[src/rtl/clock_div_prog.sv]
// Multi-channel run-time programmable clock divider; every flop on `clock`, no derived clocks.
// Optional phase-align input `sync` is built only when CLOCK_DIV_PROG_SYNC_EN is defined.
module clock_div_prog #(
  parameter int NUM_CH      = 4,
  parameter int WIDTH       = 16,
  parameter int DEFAULT_DIV = 4,
  parameter bit AUTO_START  = 1'b0,
  localparam int CH_W       = (NUM_CH > 1) ? $clog2(NUM_CH) : 1
) (
  input  logic              clock,
  input  logic              reset,
  input  logic              wr_en,
  input  logic [CH_W-1:0]   wr_ch,
  input  logic [WIDTH-1:0]  wr_div,
  input  logic              wr_run,
`ifdef CLOCK_DIV_PROG_SYNC_EN
  input  logic              sync,
`endif
  output logic [NUM_CH-1:0] div_clock,
  output logic [NUM_CH-1:0] tick,
  output logic [NUM_CH-1:0] running,
  output logic [NUM_CH-1:0] pending
);

  typedef struct packed {
    logic             run;
    logic             pend;
    logic [WIDTH-1:0] div;
    logic [WIDTH-1:0] cnt;
    logic [WIDTH-1:0] pdiv;
  } chan_t;

  localparam chan_t RESET_STATE = '{
    run:  AUTO_START,
    pend: 1'b0,
    div:  WIDTH'(DEFAULT_DIV),
    cnt:  '0,
    pdiv: '0
  };

  chan_t             ch_q [NUM_CH];
  chan_t             ch_d [NUM_CH];
  logic [NUM_CH-1:0] div_clock_d;
  logic [NUM_CH-1:0] tick_d;

  // Divisors 0 and 1 behave as 2, so a period is never shorter than two cycles.
  function automatic logic [WIDTH-1:0] eff_div(input logic [WIDTH-1:0] d);
    return (d < WIDTH'(2)) ? WIDTH'(2) : d;
  endfunction

  // (E+1)>>1 computed one bit wider so E = 2^WIDTH-1 does not wrap to zero.
  function automatic logic [WIDTH-1:0] half_div(input logic [WIDTH-1:0] e);
    logic [WIDTH:0] s;
    s = {1'b0, e} + (WIDTH+1)'(1);
    return s[WIDTH:1];
  endfunction

  always_comb begin : next_state
    chan_t            nxt;
    logic [WIDTH-1:0] e_cur;
    logic [WIDTH-1:0] e_nxt;
    logic             wrap;
    logic             hit;
    // NOTE: combinational logic uses blocking '=', and every output gets a default
    // before any branch so no path leaves a value held (which would infer a latch).
    nxt         = '0;
    e_cur       = '0;
    e_nxt       = '0;
    wrap        = 1'b0;
    hit         = 1'b0;
    div_clock_d = '0;
    tick_d      = '0;
    for (int i = 0; i < NUM_CH; i++) begin
      nxt   = ch_q[i];
      e_cur = eff_div(ch_q[i].div);
      wrap  = ch_q[i].run && (ch_q[i].cnt == e_cur - WIDTH'(1));
      // Out-of-range channel numbers match no index and are dropped here.
      hit   = wr_en && (int'(wr_ch) == i);

      if (hit && !ch_q[i].run) begin
        nxt.div = wr_div;
        if (wr_run) begin
          nxt.run  = 1'b1;
          nxt.cnt  = '0;
          nxt.pend = 1'b0;
        end
      end else if (hit && !wr_run) begin
        nxt.run  = 1'b0;
        nxt.cnt  = '0;
        nxt.div  = wr_div;
        nxt.pend = 1'b0;
      end
`ifdef CLOCK_DIV_PROG_SYNC_EN
      else if (hit && sync) begin
        nxt.div  = wr_div;
        nxt.cnt  = '0;
        nxt.pend = 1'b0;
      end else if (sync && ch_q[i].run) begin
        nxt.cnt = '0;
        if (ch_q[i].pend) begin
          nxt.div  = ch_q[i].pdiv;
          nxt.pend = 1'b0;
        end
      end
`endif
      else if (ch_q[i].run) begin
        nxt.cnt = wrap ? '0 : ch_q[i].cnt + WIDTH'(1);
        if (wrap && ch_q[i].pend) begin
          nxt.div  = ch_q[i].pdiv;
          nxt.pend = 1'b0;
        end
        // A write on the wrap cycle is queued behind the value applied above.
        if (hit) begin
          nxt.pdiv = wr_div;
          nxt.pend = 1'b1;
        end
      end

      ch_d[i] = nxt;
      // Outputs are decoded from next state so the registered copies line up with cnt.
      e_nxt          = eff_div(nxt.div);
      div_clock_d[i] = nxt.run && (nxt.cnt < half_div(e_nxt));
      tick_d[i]      = nxt.run && (nxt.cnt == e_nxt - WIDTH'(1));
    end
  end

  // NOTE: sequential state uses non-blocking '<=' so all flops update from the same
  // pre-edge values; the per-channel registers are control state and all get reset.
  always_ff @(posedge clock) begin
    if (reset) begin
      for (int i = 0; i < NUM_CH; i++) ch_q[i] <= RESET_STATE;
      div_clock <= {NUM_CH{AUTO_START}};
      tick      <= '0;
    end else begin
      for (int i = 0; i < NUM_CH; i++) ch_q[i] <= ch_d[i];
      div_clock <= div_clock_d;
      tick      <= tick_d;
    end
  end

  always_comb begin
    running = '0;
    pending = '0;
    for (int i = 0; i < NUM_CH; i++) begin
      running[i] = ch_q[i].run;
      pending[i] = ch_q[i].pend;
    end
  end

endmodule
[config.mk]
export PLATFORM = asap7
export DESIGN_NAME = clock_div_prog
export DESIGN_NICKNAME = d
export VERILOG_FILES = /design/src/rtl/clock_div_prog.sv
export SDC_FILE = /design/constraint.sdc
export NUM_CORES = 1
export LEC_CHECK = 0
export BUFFER_PORTS_ARGS = -buffer_cell BUFx2_ASAP7_75t_R
export CORE_MARGIN = 2
export CORE_UTILIZATION = 58
export CORNER = BC
export CTS_CLUSTER_DIAMETER = 8
export DETAILED_ROUTE_END_ITERATION = 7
export PLACE_DENSITY = 0.85
export SYNTH_ARGS = -nofsm -noshare
export SYNTH_HDL_FRONTEND = slang
export SYNTH_SLANG_ARGS = --single-unit
[constraint.sdc]
# times in ps, capacitances in fF
create_clock -name clock -period 470 [get_ports clock]
set_input_delay 0 -clock clock [delete_from_list [all_inputs] [get_ports clock]]
set_output_delay 0 -clock clock [all_outputs]
set_load 5 [all_outputs]
==> metrics.txt, run 1 <==
# TYPE chip_impl_metric gauge
chip_impl_metric{name="power",unit="mW"} 2.10
chip_impl_metric{name="num-nets-final",unit=""} 2770
chip_impl_metric{name="grt_max_degree",unit=""} 73
chip_impl_metric{name="synth-async-reset-ratio",unit="%"} 0
chip_impl_metric{name="core_area",unit="um2"} 483
chip_impl_metric{name="fin_area",unit="um2"} 338
chip_impl_info{name="worstSetupStartpointType",value="register"} 1
chip_impl_metric{name="drt-pass1-iter-count",unit=""} 4
chip_impl_metric{name="cts.htree.levels",unit=""} 1
chip_impl_info{name="grt_setup_unrepaired",value="true"} 1
chip_impl_info{name="failed_checks",value="negative setup slack"} 1
chip_impl_metric{name="detail_route.wirelength",unit="um"} 7900
chip_impl_metric{name="detailedRoute.firstIterationViolations",unit=""} 778
chip_impl_metric{name="placedInstanceArea",unit="um2"} 319
chip_impl_metric{name="synthAdderAreaFrac",unit="%"} 0.230
chip_impl_metric{name="grt_remaining_overflow",unit=""} 0
chip_impl_metric{name="grt_pass1_wl",unit="um"} 11900
chip_impl_info{name="critical_path_class",value="reg -> reg"} 1
chip_impl_metric{name="clock-skew-final",unit="ps"} 9.27
chip_impl_metric{name="vias_per_cell",unit=""} 8.44
chip_impl_metric{name="boundary_pins",unit=""} 38
chip_impl_metric{name="globalRoutem2Util",unit="%"} 27.5
chip_impl_metric{name="area_growth_synth_to_finish",unit="%"} 18.6
chip_impl_metric{name="power.ir.vdd_worst",unit="V"} 0.00505
chip_impl_info{name="worstSetupStartpoint",value="ch_q[0][84]"} 1
chip_impl_metric{name="route.antenna.remaining_nets",unit=""} 0
chip_impl_info{name="synth.area.top_cells",value="DFFHQNx1_ASAP7_75t_R, XNOR2x2_ASAP7_75t_R, NAND2x1_ASAP7_75t_R"} 1
chip_impl_metric{name="post_synth_instance_area",unit="um2"} 285
chip_impl_metric{name="timing.max_cap.violations",unit=""} 0
chip_impl_metric{name="r2r_slack",unit="ps"} -42
chip_impl_info{name="timing.rr.end",value="tick[1]"} 1
chip_impl_metric{name="final.setup.tns",unit="ps"} -262
chip_impl_metric{name="fp-row-count",unit=""} 81
chip_impl_metric{name="synth_cell_type_count",unit=""} 54
chip_impl_metric{name="area_fraction_in_and_or_nand_and_nor_cells_after_synthesis",unit="%"} 32.9
chip_impl_metric{name="hold_viol",unit=""} 0
chip_impl_metric{name="min_period",unit="ps"} 512
chip_impl_metric{name="start_util",unit="%"} 59.0
chip_impl_info{name="worst_hold_startpoint",value="wr_en"} 1
chip_impl_metric{name="final_setup_violation_count",unit=""} 8
chip_impl_metric{name="floorplan.die_area",unit="um2"} 685
chip_impl_metric{name="measured_slew_at_the_worst_slew_check_pin",unit="ps"} 217
chip_impl_metric{name="insertedDiodeCount",unit=""} 0
chip_impl_metric{name="post_route_cells_drive_above_1_share",unit="%"} 48.7
chip_impl_metric{name="synth_top_area_share",unit="%"} 21.3
chip_impl_metric{name="post_synth_xor_area_fraction",unit="%"} 11.5
chip_impl_metric{name="timing.final.crit_share",unit="%"} 109
chip_impl_metric{name="critPathArrivalTime",unit="ps"} 575
chip_impl_metric{name="synthesis.yosys.warnings",unit=""} 1
chip_impl_metric{name="fmaxAchievable",unit="MHz"} 1950
chip_impl_info{name="synth_flop_cell",value="DFFHQNx1_ASAP7_75t_R"} 1
chip_impl_metric{name="die_height",unit="um"} 26.2
chip_impl_info{name="timing.critical_path.to",value="tick[1]"} 1
chip_impl_metric{name="fillerInstances",unit=""} 2003
chip_impl_info{name="hp-class",value="in -> reg"} 1
chip_impl_metric{name="max-clock-path-buffers",unit=""} 3
chip_impl_metric{name="number_of_global_route_vias_before_repair",unit=""} 22344
chip_impl_metric{name="reg2regPathDepth",unit=""} 17
chip_impl_metric{name="ys_seq_elements",unit=""} 208
chip_impl_info{name="status",value="finished, violations left"} 1
chip_impl_metric{name="mean_area_per_synthesized_cell",unit="um2"} 0.122
chip_impl_metric{name="synth_compound_gate_area_share",unit="%"} 27.3
chip_impl_metric{name="grt_util_all_layers",unit="%"} 13.4
chip_impl_metric{name="ys_seq_area_share",unit="%"} 21.3
chip_impl_metric{name="path_clk_slew",unit="ps"} 14
chip_impl_info{name="cts_tree",value="done"} 1
chip_impl_info{name="clock_tree_root_buffer_cell",value="BUFx8_ASAP7_75t_R"} 1
chip_impl_metric{name="post_synth_inst_count",unit=""} 2333
chip_impl_metric{name="place.port_buffers",unit=""} 37
chip_impl_metric{name="final_critical_path_setup_slack",unit="ps"} -42.5
chip_impl_metric{name="timing.critical_path.fanout_max",unit=""} 6
chip_impl_metric{name="skew_pair_late_insertion_delay",unit="ps"} 73
chip_impl_info{name="synth_largest_area_cell",value="DFFHQNx1_ASAP7_75t_R"} 1
chip_impl_info{name="worstReg2RegStart",value="ch_q[0][84]"} 1
chip_impl_metric{name="power.static_leakage",unit="nW"} 264
chip_impl_info{name="most_congested_layer_reported_by_global_routing",value="M3"} 1
chip_impl_metric{name="cts_sinks",unit=""} 208
chip_impl_info{name="end_kind",value="register"} 1
chip_impl_info{name="synth_comb_area_leader",value="simple AND/OR/NAND/NOR gates"} 1
chip_impl_metric{name="place.detailed.hpwl",unit="um"} 5530
chip_impl_metric{name="cts_buffers",unit=""} 20
chip_impl_metric{name="report.final.slew_viol_count",unit=""} 0
chip_impl_metric{name="grtUsagem3",unit="%"} 30.2
chip_impl_metric{name="use_m4",unit="%"} 3.34
chip_impl_metric{name="cp.required",unit="ps"} 532
chip_impl_metric{name="pwr_density_cell",unit="nW/um2"} 6210
chip_impl_metric{name="synth.net_count",unit=""} 2355
chip_impl_metric{name="place_congestion",unit=""} 0.611
chip_impl_metric{name="maxSlewHeadroom",unit="%"} 32.2
chip_impl_metric{name="routed-via-count",unit=""} 24688
chip_impl_metric{name="drc",unit=""} 0
chip_impl_metric{name="dp_slack",unit="ps"} -35.9
chip_impl_metric{name="fp.dieW",unit="um"} 26.2
chip_impl_metric{name="fin_hold_ws",unit="ps"} 7.85
chip_impl_metric{name="routedWlPerCell",unit="um"} 2.70
-- sequential cells by signal, summed over array words and instances, names as in the netlist --
name / cells
tick: 4
div_clock: 4
ch_q: 200
-- cell families (layout without fill, tap and decap cells) --
family                     Yosys count  count (layout)
and+or+nand+nor                    984             986
AOI/OAI and AO/OA                  623             623
buffers and inverters              309             736
DFF                                208             208
xor gates and xnor gates           204             204
adders and majority gates            5               5
-- worst max-delay path, cell delays in order, from the launching register on --
cell                  delay [ps]
DFFHQNx1_ASAP7_75t_R          48
AND5x2_ASAP7_75t_R            39
AND4x1_ASAP7_75t_R            30
OA211x2_ASAP7_75t_R           23
AND5x2_ASAP7_75t_R            24
AND4x2_ASAP7_75t_R            35
AND5x2_ASAP7_75t_R            36
AO21x1_ASAP7_75t_R            20
OA21x2_ASAP7_75t_R            21
AND4x1_ASAP7_75t_R            30
AND5x2_ASAP7_75t_R            34
AOI211x1_ASAP7_75t_R          23
BUFx3_ASAP7_75t_R             25
XNOR2x2_ASAP7_75t_R           22
AO21x1_ASAP7_75t_R            13
AO32x1_ASAP7_75t_R            17
AND5x1_ASAP7_75t_R            29
AND5x1_ASAP7_75t_R            26
-- cells in the final DEF, fill, tap and decap left out, types with 46 or more instances in the layout --
cell type / netlist / routed
AND3x1_ASAP7_75t_R: 79 / 73
AND2x2_ASAP7_75t_R: 154 / 149
DFFHQNx1_ASAP7_75t_R: 208 / 204
OA21x2_ASAP7_75t_R: 89 / 89
NAND2x1_ASAP7_75t_R: 220 / 220
OA211x2_ASAP7_75t_R: 97 / 97
NOR2x1_ASAP7_75t_R: 143 / 142
OR2x2_ASAP7_75t_R: 52 / 52
XOR2x2_ASAP7_75t_R: 48 / 48
OR3x1_ASAP7_75t_R: 133 / 133
INVx1_ASAP7_75t_R: 155 / 154
BUFx2_ASAP7_75t_R: 122 / 115
OA31x2_ASAP7_75t_R: 46 / 46
OAI21x1_ASAP7_75t_R: 88 / 88
AND4x1_ASAP7_75t_R: 54 / 47
XNOR2x2_ASAP7_75t_R: 150 / 150
AO21x1_ASAP7_75t_R: 140 / 137
BUFx3_ASAP7_75t_R: 14 / 400
-- what timing repair did --
item / CTS / global route
gates resized for setup: 14 / 2
endpoints found under the hold margin: 146 / 0
setup buffers: 10 / 6
pin swaps: 24 / 10
hold buffers: 76 / 0
setup endpoints to repair: 8 / 8
gates cloned: 5 / 0
-- worst min-delay path by stage --
stage | cells after the start | to | slack, ps
2_1_floorplan | 2 | ch_q[0][149] | 11
3_3_place_gp | 2 | ch_q[0][151] | 37
3_5_place_dp | 2 | ch_q[0][52] | 37
4_1_cts | 6 | ch_q[0][99] | 0.9
5_1_grt | 4 | ch_q[0][13] | 4
6_report | 6 | ch_q[0][48] | 8
-- synth_stat cells (all sizes together) (8+ instances only) --
| library cell | count |
|---|---|
| OR5 | 16 |
| NOR2 | 145 |
| DFFHQN | 208 |
| OA21 | 89 |
| AO31 | 11 |
| AOI21 | 34 |
| XNOR2 | 156 |
| NAND3 | 20 |
| AND3 | 83 |
| NAND2 | 221 |
| INV | 155 |
| AOI22 | 12 |
| AND4 | 75 |
| OR2 | 52 |
| NOR3 | 8 |
| OA211 | 97 |
| BUF | 154 |
| AND2 | 155 |
| AO21 | 140 |
| AND5 | 36 |
| AO221 | 17 |
| OA22 | 14 |
| XOR2 | 48 |
| AO22 | 15 |
| OR3 | 138 |
| AO211 | 12 |
| OR4 | 35 |
| OAI21 | 88 |
| AOI211 | 13 |
| AO32 | 17 |
| OA31 | 46 |
-- layout make-up --
class                           instances  area [um2]  share of cell area, %
Multi-Input combinational cell       1818         207                   61.4
Sequential cell                       208        60.7                   18.0
Timing Repair Buffer                  545        47.7                   14.1
Inverter                              155        6.79                   2.01
Clock buffer                           21        6.42                   1.90
Tap cell                              162        4.72                   1.40
Clock inverter                         15        4.16                   1.23
-- metrics by stage --
stage          cells  util, %
3_5_place_dp    2791     66.1
5_1_grt         2924     70.0
6_report        2924     70.0
2_1_floorplan   2333        -
4_1_cts         2918     69.8
3_3_place_gp    2791     66.1
-- routing by layer --
| metal | share of wire, % | wire length (um) |
|---|---|---|
| M3 | 52 | 4140 |
| M2 | 29 | 2320 |
| M5 | 3.8 | 301 |
| M7 | 0 | 0 |
| M6 | 0.10 | 8 |
| M4 | 14 | 1130 |
-- report_power, final --
part / switching [mW] / leakage, nW / internal [mW] / total [mW]
Combinational: 0.291 / 221 / 0.309 / 0.600
Sequential: 0.00870 / 34.3 / 0.682 / 0.691
Clock: 0.376 / 8.59 / 0.432 / 0.808
Total: 0.675 / 264 / 1.42 / 2.10
Note: power is estimated with default switching activity, not from simulation.
==> run 2, diff against run 1 <==
Settings changed: ABC_AREA set to 1, BUFFER_PORTS_ARGS -buffer_cell BUFx2_ASAP7_75t_R to -buffer_cell BUFx4_ASAP7_75t_R.
==> run 2 against run 1 <==
Register-to-register slack hardly changed. Sequential cell count unchanged. Utilization is 0.92 points higher. Total power up 7.4%. Final area is 12% higher. Area after synthesis increased by 11%. Sequential power barely moved. The flow still finishes with violations (negative setup slack).
==> metrics.txt, run 2 <==
# TYPE chip_impl_metric gauge
chip_impl_info{name="status",value="finished, violations left"} 1
chip_impl_info{name="failed_checks",value="negative setup slack"} 1
chip_impl_metric{name="ys_seq_area_share",unit="%"} 19.1
chip_impl_metric{name="insertedDiodeCount",unit=""} 0
chip_impl_info{name="synth_largest_area_cell",value="DFFHQNx1_ASAP7_75t_R"} 1
chip_impl_metric{name="start_util",unit="%"} 59.3
chip_impl_metric{name="dp_slack",unit="ps"} -33.6
chip_impl_metric{name="fillerInstances",unit=""} 2156
chip_impl_metric{name="max-clock-path-buffers",unit=""} 3
chip_impl_info{name="critPathMostFrequentCell",value="NAND2x1_ASAP7_75t_R"} 1
chip_impl_metric{name="number_of_global_route_vias_before_repair",unit=""} 24900
chip_impl_metric{name="synth_top_area_share",unit="%"} 19.1
chip_impl_info{name="worstSetupStartpointType",value="register"} 1
chip_impl_metric{name="floorplan.die_area",unit="um2"} 749
chip_impl_metric{name="detail_route.wirelength",unit="um"} 8470
chip_impl_info{name="post_synth_most_frequent_cells",value="INVx1_ASAP7_75t_R, NAND2x1_ASAP7_75t_R, NOR2x1_ASAP7_75t_R, OAI21x1_ASAP7_75t_R, DFFHQNx1_ASAP7_75t_R"} 1
chip_impl_metric{name="die_height",unit="um"} 27.4
chip_impl_metric{name="measured_slew_at_the_worst_slew_check_pin",unit="ps"} 230
chip_impl_metric{name="place_congestion",unit=""} 0.617
chip_impl_metric{name="critPathArrivalTime",unit="ps"} 573
chip_impl_metric{name="routed-via-count",unit=""} 26541
chip_impl_info{name="end_kind",value="register"} 1
chip_impl_metric{name="final_critical_path_setup_slack",unit="ps"} -43.0
chip_impl_info{name="clock_tree_root_buffer_cell",value="BUFx8_ASAP7_75t_R"} 1
chip_impl_metric{name="power.ir.vdd_worst",unit="V"} 0.00443
chip_impl_metric{name="grt_util_all_layers",unit="%"} 12.8
chip_impl_metric{name="cp.required",unit="ps"} 530
chip_impl_metric{name="vias_per_cell",unit=""} 7.57
chip_impl_metric{name="drc",unit=""} 0
chip_impl_metric{name="clock-skew-final",unit="ps"} 7.65
chip_impl_metric{name="min_period",unit="ps"} 513
chip_impl_info{name="cts_tree",value="done"} 1
chip_impl_info{name="regMostFlops",value="ch_q"} 1
chip_impl_info{name="largest_registers",value="ch_q x200, div_clock x4, tick x4"} 1
chip_impl_metric{name="synth.net_count",unit=""} 2840
chip_impl_metric{name="area_growth_synth_to_finish",unit="%"} 19.5
chip_impl_metric{name="fmaxAchievable",unit="MHz"} 1950
chip_impl_metric{name="grt_pass1_wl",unit="um"} 12600
chip_impl_metric{name="report.final.slew_viol_count",unit=""} 0
chip_impl_metric{name="fp-row-count",unit=""} 85
chip_impl_metric{name="drt-pass1-iter-count",unit=""} 4
chip_impl_metric{name="cts_buffers",unit=""} 19
chip_impl_metric{name="num-nets-final",unit=""} 3347
chip_impl_metric{name="cts_sinks",unit=""} 208
chip_impl_metric{name="boundary_pins",unit=""} 38
chip_impl_metric{name="final_setup_violation_count",unit=""} 8
chip_impl_info{name="critical_path.slowest_cell",value="DFFHQNx1_ASAP7_75t_R"} 1
chip_impl_metric{name="maxSlewHeadroom",unit="%"} 28.1
chip_impl_info{name="mostFrequentLayoutCell",value="BUFx3_ASAP7_75t_R"} 1
chip_impl_metric{name="place.port_buffers",unit=""} 37
chip_impl_metric{name="synthesis.yosys.warnings",unit=""} 1
chip_impl_metric{name="cp_num_buf_inv",unit=""} 6
chip_impl_metric{name="cts.htree.levels",unit=""} 1
chip_impl_info{name="cp_top_family",value="simple AND/OR/NAND/NOR gates"} 1
chip_impl_metric{name="detailedRoute.firstIterationViolations",unit=""} 538
chip_impl_metric{name="ys_seq_elements",unit=""} 208
chip_impl_info{name="synth_flop_cell",value="DFFHQNx1_ASAP7_75t_R"} 1
chip_impl_metric{name="timing.max_cap.violations",unit=""} 0
chip_impl_metric{name="place.detailed.hpwl",unit="um"} 6060
chip_impl_metric{name="synth_cell_type_count",unit=""} 46
chip_impl_metric{name="fin_area",unit="um2"} 379
chip_impl_info{name="critical_path_class",value="reg -> reg"} 1
chip_impl_metric{name="post_synth_inst_count",unit=""} 2818
chip_impl_info{name="synth.area.top_cells",value="DFFHQNx1_ASAP7_75t_R, NAND2x1_ASAP7_75t_R, XOR2x2_ASAP7_75t_R"} 1
chip_impl_info{name="hp-class",value="in -> reg"} 1
chip_impl_metric{name="core_area",unit="um2"} 534
chip_impl_metric{name="skew_pair_late_insertion_delay",unit="ps"} 69
chip_impl_metric{name="hold_viol",unit=""} 0
chip_impl_info{name="final_cell_mix",value="BUFx3_ASAP7_75t_R, INVx1_ASAP7_75t_R, NAND2x1_ASAP7_75t_R"} 1
chip_impl_metric{name="placedInstanceArea",unit="um2"} 355
chip_impl_metric{name="grt_remaining_overflow",unit=""} 0
chip_impl_metric{name="largest_register_ff_count",unit=""} 200
chip_impl_metric{name="timing.final.crit_share",unit="%"} 109
chip_impl_metric{name="power",unit="mW"} 2.25
chip_impl_metric{name="power.static_leakage",unit="nW"} 296
chip_impl_metric{name="post_route_cells_drive_above_1_share",unit="%"} 37.4
chip_impl_metric{name="route.antenna.remaining_nets",unit=""} 0
chip_impl_metric{name="area.sequential",unit="um2"} 60.7
chip_impl_metric{name="path_clk_slew",unit="ps"} 13
chip_impl_metric{name="multi_input_comb_area",unit="um2"} 229
chip_impl_metric{name="grt_max_degree",unit=""} 93
chip_impl_metric{name="fp.dieW",unit="um"} 27.4
chip_impl_metric{name="timing.critical_path.slowest_cell_delay",unit="ps"} 43
chip_impl_info{name="synth.most_common_cell",value="INVx1_ASAP7_75t_R"} 1
chip_impl_metric{name="post_synth_instance_area",unit="um2"} 317
chip_impl_metric{name="mean_area_per_synthesized_cell",unit="um2"} 0.112
chip_impl_metric{name="synth-async-reset-ratio",unit="%"} 0
chip_impl_metric{name="timing.critical_path.fanout_max",unit=""} 5
chip_impl_info{name="grt_setup_unrepaired",value="true"} 1
chip_impl_metric{name="routedWlPerCell",unit="um"} 2.41
chip_impl_metric{name="pwr_density_cell",unit="nW/um2"} 5950
-- run 2: cell count changes after synthesis, moves of 128 or more --
cell and change:
NAND2x1_ASAP7_75t_R +153, NOR2x1_ASAP7_75t_R +184, OR3x1_ASAP7_75t_R -128, XNOR2x2_ASAP7_75t_R -135
XOR2x2_ASAP7_75t_R +133, AOI21x1_ASAP7_75t_R +169, INVx1_ASAP7_75t_R +275, OAI21x1_ASAP7_75t_R +142
-- run 2: final timing paths --
path / start / to / slack (ps) / depth (start not counted)
max: ch_q[0][93] / div_clock[1] / -43 / 30
min: wr_div[1] / ch_q[0][51] / 4 / 5
max reg2reg: ch_q[0][93] / div_clock[1] / -43 / 30
min reg2reg: ch_q[0][155] / ch_q[0][187] / 55 / 3
-- run 2: layout make-up --
class | instances | area share, %
well taps | 170 | 1.31
inverters | 439 | 5.15
multi-input cells | 2050 | 60.5
clock inverters | 13 | 0.878
repair buffers | 607 | 14.6
flip-flops and latches | 208 | 16.0
clock buffers | 21 | 1.54
-- run 2: through the flow --
stage | hold slack [ps] | cells | setup TNS, ps | util, %
floorplan | 8.71 | 2818 | -409 | -
global placement | 34.3 | 3335 | -158 | 66.5
detailed placement | 34.5 | 3335 | -232 | 66.5
CTS | 1.02 | 3479 | -166 | 70.2
global route | 1.82 | 3508 | -349 | 70.9
finish | 3.76 | 3508 | -250 | 70.9
-- run 2: tightest hold or removal path, delay by kind of cell --
family / cells / cell delay, ps
buf+inv: 4 / 60
compound gates: 1 / 23
-- run 2: kinds of logic after synthesis --
family / synth area share (%)
flops: 19.1
xor+xnor: 10.3
fa+ha+maj: 0.207
compound gates: 24.5
simple gates: 36.3
buf+inv: 9.55
-- run 2: timing repair --
action,in CTS,in global routing
hold endpoints to repair,130,0
pin swaps,73,65
endpoints found under the setup margin,8,8
hold buffers,76,0
gates resized for setup,33,22
cloned,4,1
setup buffers,30,28
-- run 2: layer usage --
layer | wire (um) | vias up | track usage [%] | share of wire, %
M1 | - | 10060 | - | -
M2 | 2450 | 14265 | 25.5 | 29
M3 | 4580 | 1965 | 29.7 | 54
M4 | 1090 | 247 | 2.97 | 13
M5 | 344 | 2 | 3.32 | 4.1
M6 | 0 | 2 | 0 | 0
M7 | 4 | - | 0.0591 | 0.047
-- run 2: where the power goes --
part / internal [mW] / total (mW) / switching [mW]
Combinational: 0.373 / 0.825 / 0.452
Sequential: 0.684 / 0.694 / 0.00990
Clock: 0.383 / 0.735 / 0.352
